### config.mk
export PLATFORM = ihp-sg13g2
export DESIGN_NAME = his_builder_param_flat
export DESIGN_NICKNAME = d
export VERILOG_FILES = /design/src/rtl/his_builder_param_if.sv /design/src/rtl/his_builder_param.sv /design/src/flat_wrapper.sv
export SDC_FILE = /design/constraint.sdc
export NUM_CORES = 1
export LEC_CHECK = 0
export ABC_CLOCK_PERIOD_IN_PS = 2400
export BUFFER_PORTS_ARGS = -buffer_cell sg13g2_buf_1
export CAP_MARGIN = 15
export CORE_MARGIN = 18
export CORE_UTILIZATION = 40
export CTS_CLUSTER_DIAMETER = 150
export CTS_CLUSTER_SIZE = 4
export DETAILED_ROUTE_END_ITERATION = 12
export HOLD_SLACK_MARGIN = 0.06
export PLACE_DENSITY_LB_ADDON = 0.3
export SLEW_MARGIN = 25
export SYNTH_ARGS = -nofsm -noshare
export SYNTH_HDL_FRONTEND = slang
export SYNTH_SLANG_ARGS = --single-unit
### constraint.sdc
create_clock -name clk -period 2.4 [get_ports clk]
set_input_delay 0.24 -clock clk [delete_from_list [all_inputs] [get_ports clk]]
set_output_delay 0.24 -clock clk [all_outputs]
set_load 0.02 [all_outputs]
### src/rtl/his_builder_param_if.sv
// Event stream carrying one binned hit (pixel index + bin index) per transfer.
// An event transfers on a rising clk edge where data_valid && data_ready; pix/data are meaningful only while data_valid is high, and data_ready never depends on data_valid.
interface his_builder_param_if #(
  parameter int NB = 8,
  parameter int PW = 2
);
  logic          data_valid;
  logic [NB-1:0] data;
  logic [PW-1:0] pix;
  logic          data_ready;

  modport master (output data_valid, data, pix, input data_ready);
  modport slave  (input data_valid, data, pix, output data_ready);
endinterface

### src/rtl/his_builder_param.sv
// Histogram builder: clears a shared {pix,bin} count RAM, accumulates events with a
// read-modify-write pipeline, then scans every pixel and reports its peak bin.
module his_builder_param #(
  parameter int NB = 8,
  parameter int CW = 8,
  parameter int PW = 2,
  localparam int RAM_ADDR = PW + NB
) (
  input  logic                clk,
  input  logic                res,
  input  logic                start,
  input  logic                acq_done,
  output logic                busy,
  his_builder_param_if.slave  ev,
  input  logic [CW-1:0]       counts,
  output logic [RAM_ADDR-1:0] raddr,
  output logic                rEnable,
  output logic                readFlag,
  output logic [RAM_ADDR-1:0] waddr,
  output logic                wEnable,
  output logic                writeFlag,
  output logic [CW-1:0]       newCounts,
  output logic                peak_valid,
  output logic [PW-1:0]       peak_pix,
  output logic [NB-1:0]       peak_bin,
  output logic [CW-1:0]       peak_count,
  output logic                hisBuildDone,
  output logic [2:0]          o_dbg_state
);
  localparam logic [RAM_ADDR-1:0] LAST_ADDR = '1;
  localparam logic [CW-1:0]       CNT_MAX   = '1;

  typedef enum logic [2:0] {S_IDLE, S_CLEAR, S_ACC, S_DRAIN, S_SCAN, S_DONE} state_t;

  state_t              r_state;
  logic [RAM_ADDR-1:0] r_addr;
  logic                r_clr_wen;
  logic                r_scan_ren;
  logic                r_ready;
  logic                r_s1_v;
  logic [RAM_ADDR-1:0] r_s1_addr;
  logic                r_fw_v;
  logic [RAM_ADDR-1:0] r_fw_addr;
  logic [CW-1:0]       r_fw_data;
  logic                r_rv;
  logic [RAM_ADDR-1:0] r_ra;
  logic [CW-1:0]       r_max;
  logic [NB-1:0]       r_max_bin;
  logic                r_pv;
  logic [PW-1:0]       r_ppix;
  logic [NB-1:0]       r_pbin;
  logic [CW-1:0]       r_pcnt;
  logic                r_done;

  logic                w_fire;
  logic [CW-1:0]       w_base;
  logic [CW-1:0]       w_inc;
  logic [NB-1:0]       w_bin;
  logic [PW-1:0]       w_pix;
  logic                w_take;
  logic [CW-1:0]       w_max_n;
  logic [NB-1:0]       w_bin_n;

  assign w_fire  = ev.data_valid & r_ready;
  // The RAM returns pre-write data for a read issued alongside the previous write, so forward it.
  assign w_base  = (r_fw_v && (r_fw_addr == r_s1_addr)) ? r_fw_data : counts;
  assign w_inc   = (w_base == CNT_MAX) ? CNT_MAX : w_base + 1'b1;

  assign w_bin   = r_ra[NB-1:0];
  assign w_pix   = r_ra[RAM_ADDR-1:NB];
  // Bin 0 always loads; later bins need a strictly larger count, so ties keep the lowest bin.
  assign w_take  = (w_bin == '0) || (counts > r_max);
  assign w_max_n = w_take ? counts : r_max;
  assign w_bin_n = w_take ? w_bin : r_max_bin;

  assign ev.data_ready = r_ready;
  assign busy          = (r_state != S_IDLE);
  assign rEnable       = w_fire | r_scan_ren;
  assign readFlag      = rEnable;
  assign raddr         = w_fire ? {ev.pix, ev.data} : r_addr;
  assign wEnable       = r_clr_wen | r_s1_v;
  assign writeFlag     = wEnable;
  assign waddr         = r_s1_v ? r_s1_addr : r_addr;
  assign newCounts     = r_s1_v ? w_inc : '0;
  assign peak_valid    = r_pv;
  assign peak_pix      = r_ppix;
  assign peak_bin      = r_pbin;
  assign peak_count    = r_pcnt;
  assign hisBuildDone  = r_done;
  assign o_dbg_state   = 3'(r_state);

  always_ff @(posedge clk or negedge res) begin
    if (!res) begin
      r_state    <= S_IDLE;
      r_addr     <= '0;
      r_clr_wen  <= 1'b0;
      r_scan_ren <= 1'b0;
      r_ready    <= 1'b0;
      r_s1_v     <= 1'b0;
      r_s1_addr  <= '0;
      r_fw_v     <= 1'b0;
      r_fw_addr  <= '0;
      r_fw_data  <= '0;
      r_rv       <= 1'b0;
      r_ra       <= '0;
      r_max      <= '0;
      r_max_bin  <= '0;
      r_pv       <= 1'b0;
      r_ppix     <= '0;
      r_pbin     <= '0;
      r_pcnt     <= '0;
      r_done     <= 1'b0;
    end else begin
      r_pv      <= 1'b0;
      r_done    <= 1'b0;
      r_s1_v    <= w_fire;
      r_s1_addr <= {ev.pix, ev.data};
      r_fw_v    <= r_s1_v;
      r_fw_addr <= r_s1_addr;
      r_fw_data <= w_inc;
      r_rv      <= r_scan_ren;
      r_ra      <= r_addr;

      if (r_rv) begin
        r_max     <= w_max_n;
        r_max_bin <= w_bin_n;
        if (w_bin == '1) begin
          r_pv   <= 1'b1;
          r_ppix <= w_pix;
          r_pbin <= w_bin_n;
          r_pcnt <= w_max_n;
        end
      end

      case (r_state)
        S_IDLE: begin
          if (start) begin
            r_state   <= S_CLEAR;
            r_clr_wen <= 1'b1;
            r_addr    <= '0;
          end
        end
        S_CLEAR: begin
          if (r_addr == LAST_ADDR) begin
            r_clr_wen <= 1'b0;
            r_addr    <= '0;
            r_ready   <= 1'b1;
            r_state   <= S_ACC;
          end else begin
            r_addr <= r_addr + 1'b1;
          end
        end
        S_ACC: begin
          if (acq_done) begin
            r_ready <= 1'b0;
            r_state <= S_DRAIN;
          end
        end
        S_DRAIN: begin
          r_scan_ren <= 1'b1;
          r_addr     <= '0;
          r_state    <= S_SCAN;
        end
        S_SCAN: begin
          if (r_scan_ren) begin
            if (r_addr == LAST_ADDR) r_scan_ren <= 1'b0;
            else                     r_addr     <= r_addr + 1'b1;
          end
          if (r_pv && (r_ppix == '1)) begin
            r_done  <= 1'b1;
            r_state <= S_DONE;
          end
        end
        S_DONE:  r_state <= S_IDLE;
        default: r_state <= S_IDLE;
      endcase
    end
  end
endmodule

### src/flat_wrapper.sv
// flat-port wrapper written by rule: the top's interface ports become plain ports
module his_builder_param_flat 
#(
  parameter int NB = 8,
  parameter int CW = 8,
  parameter int PW = 2,
  localparam int RAM_ADDR = PW + NB
)
  (clk, res, start, acq_done, busy, counts, raddr, rEnable, readFlag, waddr, wEnable, writeFlag, newCounts, peak_valid, peak_pix, peak_bin, peak_count, hisBuildDone, o_dbg_state, ev_data_valid, ev_data, ev_pix, ev_data_ready);
  his_builder_param_if #(.NB(NB), .PW(PW)) ev_i ();
  input  logic clk;
  input  logic res;
  input  logic start;
  input  logic acq_done;
  output logic busy;
  input  logic [CW-1:0] counts;
  output logic [RAM_ADDR-1:0] raddr;
  output logic rEnable;
  output logic readFlag;
  output logic [RAM_ADDR-1:0] waddr;
  output logic wEnable;
  output logic writeFlag;
  output logic [CW-1:0] newCounts;
  output logic peak_valid;
  output logic [PW-1:0] peak_pix;
  output logic [NB-1:0] peak_bin;
  output logic [CW-1:0] peak_count;
  output logic hisBuildDone;
  output logic [2:0] o_dbg_state;
  input wire logic [$bits(ev_i.data_valid)-1:0] ev_data_valid;
  input wire logic [$bits(ev_i.data)-1:0] ev_data;
  input wire logic [$bits(ev_i.pix)-1:0] ev_pix;
  output wire logic [$bits(ev_i.data_ready)-1:0] ev_data_ready;
  assign ev_i.data_valid = ev_data_valid;
  assign ev_i.data = ev_data;
  assign ev_i.pix = ev_pix;
  assign ev_data_ready = ev_i.data_ready;
  his_builder_param #(.NB(NB), .CW(CW), .PW(PW)) u_core (.clk(clk), .res(res), .start(start), .acq_done(acq_done), .busy(busy), .ev(ev_i), .counts(counts), .raddr(raddr), .rEnable(rEnable), .readFlag(readFlag), .waddr(waddr), .wEnable(wEnable), .writeFlag(writeFlag), .newCounts(newCounts), .peak_valid(peak_valid), .peak_pix(peak_pix), .peak_bin(peak_bin), .peak_count(peak_count), .hisBuildDone(hisBuildDone), .o_dbg_state(o_dbg_state));
endmodule
==> results of run 1 <==
## cells in the mapped netlist, types with 3 or more instances
| cell type | count |
|---|---|
| dfrbpq_1 | 93 |
| mux2_1 | 38 |
| inv_1 | 36 |
| a21oi_1 | 31 |
| nand3_1 | 28 |
| nand2_1 | 25 |
| o21ai_1 | 25 |
| nor2_1 | 22 |
| buf_1 | 20 |
| a22oi_1 | 15 |
| nand2b_1 | 15 |
| xnor2_1 | 14 |
| and2_1 | 13 |
| nand4_1 | 13 |
| nor3_1 | 11 |
| a21o_1 | 8 |
| buf_4 | 4 |
| buf_8 | 4 |
| xor2_1 | 4 |
| a221oi_1 | 3 |
| buf_2 | 3 |
| nor4_1 | 3 |
| or2_1 | 3 |
## logic make-up after synthesis
kind of cell / Yosys count / share of synthesized area
flops: 93 / 0.554
mux: 38 / 0.0839
xor+xnor: 18 / 0.0318
simple gates: 143 / 0.155
compound gates: 83 / 0.101
buf+inv: 69 / 0.0744
## state kept, by name, summed over array words and instances (netlist names), 2 cells and up
register,count
u_core.r_max,8
u_core.o_dbg_state,3
u_core.r_max_bin,8
u_core.peak_count,8
u_core.r_fw_data,8
u_core.r_s1_addr,10
u_core.r_ra,10
u_core.r_fw_addr,10
u_core.r_addr,10
u_core.peak_pix,2
u_core.peak_bin,8
## worst min-delay path, delay by kind of cell
kind	cells	cell delay [ps]
buffers and inverters	1	80
AO/OA/AOI/OAI	2	130
## worst max-delay path by stage
stage	slack, ps	from	end	cells after the start
finish	410	u_core.r_s1_addr[3]$_DFF_PN0_	newCounts[6]	7
global route	230	u_core.r_s1_addr[9]$_DFF_PN0_	newCounts[7]	8
CTS	350	u_core.r_s1_addr[3]$_DFF_PN0_	newCounts[6]	7
detailed placement	630	counts[0]	u_core.r_max_bin[1]$_DFFE_PN0P_	9
global placement	700	counts[0]	u_core.r_max_bin[0]$_DFFE_PN0P_	9
floorplan	970	counts[7]	u_core.r_max_bin[6]$_DFFE_PN0P_	10
## final cells by class
type | count | area share
timing repair buffer | 125 | 0.104
inverter | 36 | 0.0205
multi-input combinational | 282 | 0.319
sequential | 93 | 0.476
clock buffer | 17 | 0.0783
clock inverter | 3 | 0.00171
## per-stage QoR
| step | instances | instance area (um^2) | hold WS [ps] | total power [mW] |
|---|---|---|---|---|
| after floorplan | 444 | 8220 | 191 | 2.53 |
| after global placement | 526 | 8640 | 217 | 2.65 |
| after detailed placement | 526 | 8640 | 219 | 2.66 |
| after CTS | 556 | 9570 | 183 | 4.14 |
| after global routing | 556 | 9570 | 206 | 4.24 |
| final | 556 | 9570 | 207 | 4.11 |
## placed cells by master, fill, tap and decap left out, drive strengths merged, types with 14 or more instances in the layout
| cell type | synthesis | layout |
|---|---|---|
| dfrbpq | 93 | 93 |
| nand3 | 28 | 28 |
| a22oi | 15 | 15 |
| mux2 | 38 | 38 |
| o21ai | 25 | 25 |
| xnor2 | 14 | 14 |
| nor2 | 22 | 22 |
| nand2b | 15 | 15 |
| inv | 36 | 39 |
| buf | 33 | 132 |
| nand2 | 25 | 25 |
| a21oi | 32 | 32 |
## per-layer routing
metal,vias up,track usage,share of wire
Metal4,0,0,0.022
Metal1,1817,-,-
Metal5,-,0,0
Metal2,1587,0.158,0.52
Metal3,73,0.105,0.46
## power by group through the flow
stage               clock (mW)  sequential [mW]  combinational, mW
detailed placement           0             2.35              0.313
global placement             0             2.34              0.309
CTS                       1.49             2.33              0.325
finish                    1.46             2.33              0.321
floorplan                    0             2.29              0.235
global route              1.54             2.34              0.356
## timing repair
| item | 4_1_cts | 5_1_grt |
|---|---|---|
| gates resized for setup | 0 | 0 |
| endpoints found under the hold margin | 10 | 0 |
| hold buffers | 10 | 0 |
==> flow_summary_export.csv, run 1 <==
group,metric,value,unit
status,status,"finished with violations",
status,violations,"max-fanout violations",
power,power_switching,0.739,mW
critical_path,slowest_delay,400,ps
sta,finClkSkew,3.70,ps
final_layout,final_util,0.478,
grt,grt_pass1_vias,3577,
hold_path,min_to,"u_core.r_clr_wen$_DFFE_PN0P_",
final_layout,nets,578,
logic_synthesis,synth.net_count,467,
sta,fin_crit,1990,ps
logic_synthesis,yosysTopAreaCellShare,0.554,
logic_synthesis,syn_avg_cell_area,18.5,um^2
placed_design,gp_congestion,0.543,
power,clkPwrFrac,0.356,
critical_path,crit_buf_inv,2,
cts,cts_setup_buffers,0,
logic_synthesis,synthFlopType,"dfrbpq_1",
floorplan,die_height,179,um
placed_design,place_hpwl,11400,um
cts,clock_path_buffers,2,
final_layout,seqCellArea,4560,um^2
route,drt_iter0_drc,148,
route,via_count,3477,
power,vdd_drop_max,10800,uV
job,drv_cap,0,
logic_synthesis,yosys_warnings,1,
hold_path,hp-start,"start",
sta,hold_viol,0,
placed_design,pre_cts_ws,633,ps
grt,grt_max_degree,17,
cts,cts_tree,"built",
final_layout,fill_cells,1145,
power,p_leak,712,nW
final_layout,layout-drive-gt1-share,0.0378,
floorplan,start_util,0.411,
floorplan,die_w,179,um
power,pwr-share-seq,0.566,
sta,fin_ws,410,ps
logic_synthesis,synth.largest_area_cell,"dfrbpq_1",
critical_path,path_class,"flop to output port",
logic_synthesis,synth_seq_cells,93,
sta,slew_violations,0,
critical_path,regToRegSetupSlack,850,ps
sta,worst_pin_slew,449,ps
floorplan,rows,37,
cts,cts.sinks,93,
hold_path,hold_class,"input pin to flop",
logic_synthesis,synth.area.top_cells,"dfrbpq_1 (55%), mux2_1 (8.4%), a21oi_1 (3.4%), nand3_1 (3.1%), o21ai_1 (2.8%)",
sta,fmax,0.503,GHz
power,p_sw_frac,0.180,
critical_path,path_cells,"xnor2_1 -> nand4_1 -> nor3_1 -> buf_2 -> mux2_1 -> and2_1 -> buf_1",
route,firstDrtPassIters,4,
critical_path,rr_startpoint,"u_core.r_rv$_DFF_PN0_",
cts,cts-root-buf,"buf_8",
route,post_drt_wl_per_cell,26.9,um
placed_design,port_buffers,79,
hold_path,min_path_cells,3,
critical_path,crit_required,2160,ps
route,ant_nets,0,
cts,clkLatencyLatePin,290,ps
sta,setup_tns,0,ps
sta,rsz0062_at_grt,"no",
critical_path,r2r_end,"u_core.peak_count[7]$_DFFE_PN0P_",
grt,grt_util_all_layers,0.0644,
final_layout,multi_input_area,3050,um^2
grt,grt-ovfl-total,0,
route,wl_metal2,7780,um
grt,grt_pass1_wl,23700,um
cts,htree_num_levels,4,
logic_synthesis,yosysUniqueCellTypes,31,
critical_path,cp_data_arrival_time,1750,ps
sta,slew_headroom,0.821,
floorplan,io_pins,80,
critical_path,critPathMaxFanout,8,
critical_path,reg2regPathDepth,7,
sta,setup_viol_count_final,0,
critical_path,critPathSlowestCell,"nor3_1",
grt,antenna_found_initial,0,
power,p_int,3.37,mW
route,routed-wl-metal4,336,um
floorplan,die-area,32200,um^2
critical_path,cp-end-kind,"output port",
final_layout,diodes,0,
power,p_per_area,429,nW/um^2
floorplan,taps,0,
sta,drv_fanout,1,
route,wl_metal3,6870,um
route,drc,0,
final_layout,areaGrowthSynthToFinish,16.4,%
power,p_comb_frac,0.078,
route,routed_via_density,6.25,
route,totalWireLength,15000,um
critical_path,cpLargestDelayFamily,"simple AND/OR/NAND/NOR gates",
cts,clk_pin_slew,30,ps
cts,cts_made_buffers,17,
logic_synthesis,synth-seq-area-share,0.554,
logic_synthesis,syn_area,8220,um^2
critical_path,worst_setup_path_start_kind,"flop",
logic_synthesis,synthCells,444,
sta,post-route-period-util,0.829,
floorplan,core,20000,um^2
(Power assumes the default switching activity.)
==> run 2, diff against run 1 <==
- ABC_CLOCK_PERIOD_IN_PS: 2400 -> 1900
- clock period: 2.4 -> 1.9 ns (I/O delays scaled with it)
==> run 2 against run 1 <==
Against the previous run:
- the run still ends with max-fanout violations unresolved
- final cell count rose by 0.72%
- core utilization increased by 0.23 points
- power is 27% higher
- clock-buffer cell count unchanged
- critical path depth is the same
- first-iteration DRC count fell by 2.0%
- sequential share of layout area fell by 0.22 points
- clock skew up 0.96 ps
- final area grew 0.47%
- worst setup slack worse by 250 ps
- wire length increased by 0.58%
- largest power group unchanged
==> flow_summary_export.csv, run 2 (synthesized netlist as in run 1, its figures left out) <==
group,metric,value,unit
status,status,"finished with violations",
status,violations,"max-fanout violations",
critical_path,critPathSlowestCell,"or3_1",
sta,setup_viol_count_final,0,
cts,cts-root-buf,"buf_8",
route,ant_nets,0,
sta,drv_fanout,1,
final_layout,stdcell_area,9620,um^2
final_layout,final_cell_mix,"buf_1 (116), dfrbpq_1 (93), inv_1 (39), mux2_1 (38), a21oi_1 (31)",
final_layout,mostFrequentLayoutCell,"buf_1",
final_layout,nets,582,
power,pwr-share-seq,0.565,
sta,setup_tns,0,ps
power,p_leak,710,nW
hold_path,hold_class,"input pin to flop",
final_layout,areaGrowthSynthToFinish,17.0,%
route,post_drt_wl_per_cell,26.9,um
grt,antenna_found_initial,0,
critical_path,cp_data_arrival_time,1550,ps
power,vdd_drop_max,3850,uV
power,p_comb_frac,0.078,
floorplan,taps,0,
placed_design,place_hpwl,11600,um
sta,fin_ws,155,ps
placed_design,port_buffers,79,
power,clkPwrFrac,0.357,
floorplan,die_w,179,um
critical_path,critPathMaxFanout,5,
critical_path,crit_buf_inv,1,
sta,fmax,0.573,GHz
critical_path,cp-end-kind,"output port",
critical_path,worst_setup_path_start_kind,"flop",
grt,grt_util_all_layers,0.0655,
sta,rsz0062_at_grt,"no",
sta,fin_crit,1740,ps
grt,grt_pass1_wl,24200,um
cts,cts_setup_buffers,0,
critical_path,cpLargestDelayFamily,"simple AND/OR/NAND/NOR gates",
cts,htree_num_levels,4,
grt,grt_max_degree,17,
critical_path,slowest_delay,230,ps
cts,clock_path_buffers,2,
cts,clk_pin_slew,30,ps
floorplan,core,20000,um^2
route,via_count,3402,
grt,grt-ovfl-total,0,
final_layout,layout-drive-gt1-share,0.0429,
placed_design,gp_congestion,0.546,
cts,cts_tree,"built",
cts,clkLatencyLatePin,290,ps
sta,post-route-period-util,0.918,
sta,slew_headroom,0.867,
route,routed_via_density,6.08,
floorplan,die-area,32200,um^2
critical_path,crit_required,1710,ps
sta,worst_pin_slew,334,ps
cts,cts_made_buffers,17,
sta,finClkSkew,4.66,ps
cts,cts.sinks,93,
route,totalWireLength,15100,um
sta,hold_viol,0,
critical_path,cpMostUsedCell,"nor2_1",
final_layout,fill_cells,1153,
route,firstDrtPassIters,4,
critical_path,path_cells,"nand4_1 -> or3_1 -> nor2_1 -> nor2_1 -> a21oi_1 -> and2_1 -> buf_1",
power,p_sw_frac,0.181,
sta,slew_violations,0,
floorplan,die_height,179,um
power,p_int,4.26,mW
route,drt_iter0_drc,145,
route,drc,0,
power,power_switching,0.942,mW
grt,grt_pass1_vias,3734,
critical_path,path_class,"flop to output port",
floorplan,rows,37,
power,p_per_area,541,nW/um^2
placed_design,placed_cell_area,8680,um^2
floorplan,io_pins,80,
job,drv_cap,0,
placed_design,pre_cts_ws,307,ps
floorplan,start_util,0.411,
final_layout,diodes,0,
-- run 2: final cells by class --
| type | instances | area, um^2 | share of cell area |
|---|---|---|---|
| Sequential cell | 93 | 4560 | 0.474 |
| Multi-Input combinational cell | 282 | 3060 | 0.318 |
| Timing Repair Buffer | 129 | 1040 | 0.108 |
| Clock buffer | 17 | 749 | 0.0779 |
| Inverter | 36 | 196 | 0.0204 |
| Clock inverter | 3 | 16.3 | 0.00170 |
-- run 2: layer usage --
layer	vias to the layer above	wire, um	GRT usage
Metal5	-	0	0
Metal4	0	61	0
Metal3	29	6790	0.106
Metal2	1551	8220	0.162
Metal1	1822	-	-
-- run 2: power groups by stage --
stage                     logic [mW]  clock network (mW)  registers [mW]
after detailed placement       0.397                   0            2.96
after global placement         0.392                   0            2.96
after global routing           0.450                1.96            2.96
final                          0.407                1.85            2.94
after CTS                      0.411                1.89            2.94
after floorplan                0.296                   0            2.90
-- run 2: path summary, 6_finish.rpt --
check                                               from                         endpoint  slack, ps  cells after the start
setup / recovery           u_core.r_fw_data[0]$_DFF_PN0_                     newCounts[4]        160                      7
hold / removal                                 counts[5]      u_core.r_max[5]$_DFFE_PN0P_        150                      2
setup reg to reg            u_core.r_addr[1]$_DFFE_PN0P_     u_core.r_addr[3]$_DFFE_PN0P_        420                      7
hold reg to reg            u_core.r_s1_addr[2]$_DFF_PN0_    u_core.r_fw_addr[2]$_DFF_PN0_        230                      0
max in group asynchronous                            res  u_core.r_max_bin[5]$_DFFE_PN0P_       1200                      3
min in group asynchronous                            res    u_core.r_s1_addr[5]$_DFF_PN0_        160                      1
-- run 2: worst reg2reg max path, stage delays in order (launching register included) --
cell	delay [ps]
dfrbpq_1	270
nand3_1	200
nor4_1	330
o21ai_1	150
buf_1	160
nand2b_1	100
nor3_1	50
a21o_1	110
-- run 2: timing repair --
item / in CTS / in global routing
setup endpoints to repair: 0 / 6
endpoints found under the hold margin: 10 / 0
hold buffers: 10 / 0
gates resized for setup: 0 / 1
-- run 2: stage by stage --
step / hold slack, ps / instances / total power, mW / utilization
after floorplan: 191 / 444 / 3.19 / -
after global placement: 219 / 530 / 3.35 / 0.434
after detailed placement: 222 / 530 / 3.36 / 0.434
after CTS: 135 / 560 / 5.24 / 0.480
after global routing: 142 / 560 / 5.37 / 0.481
final: 149 / 560 / 5.20 / 0.481
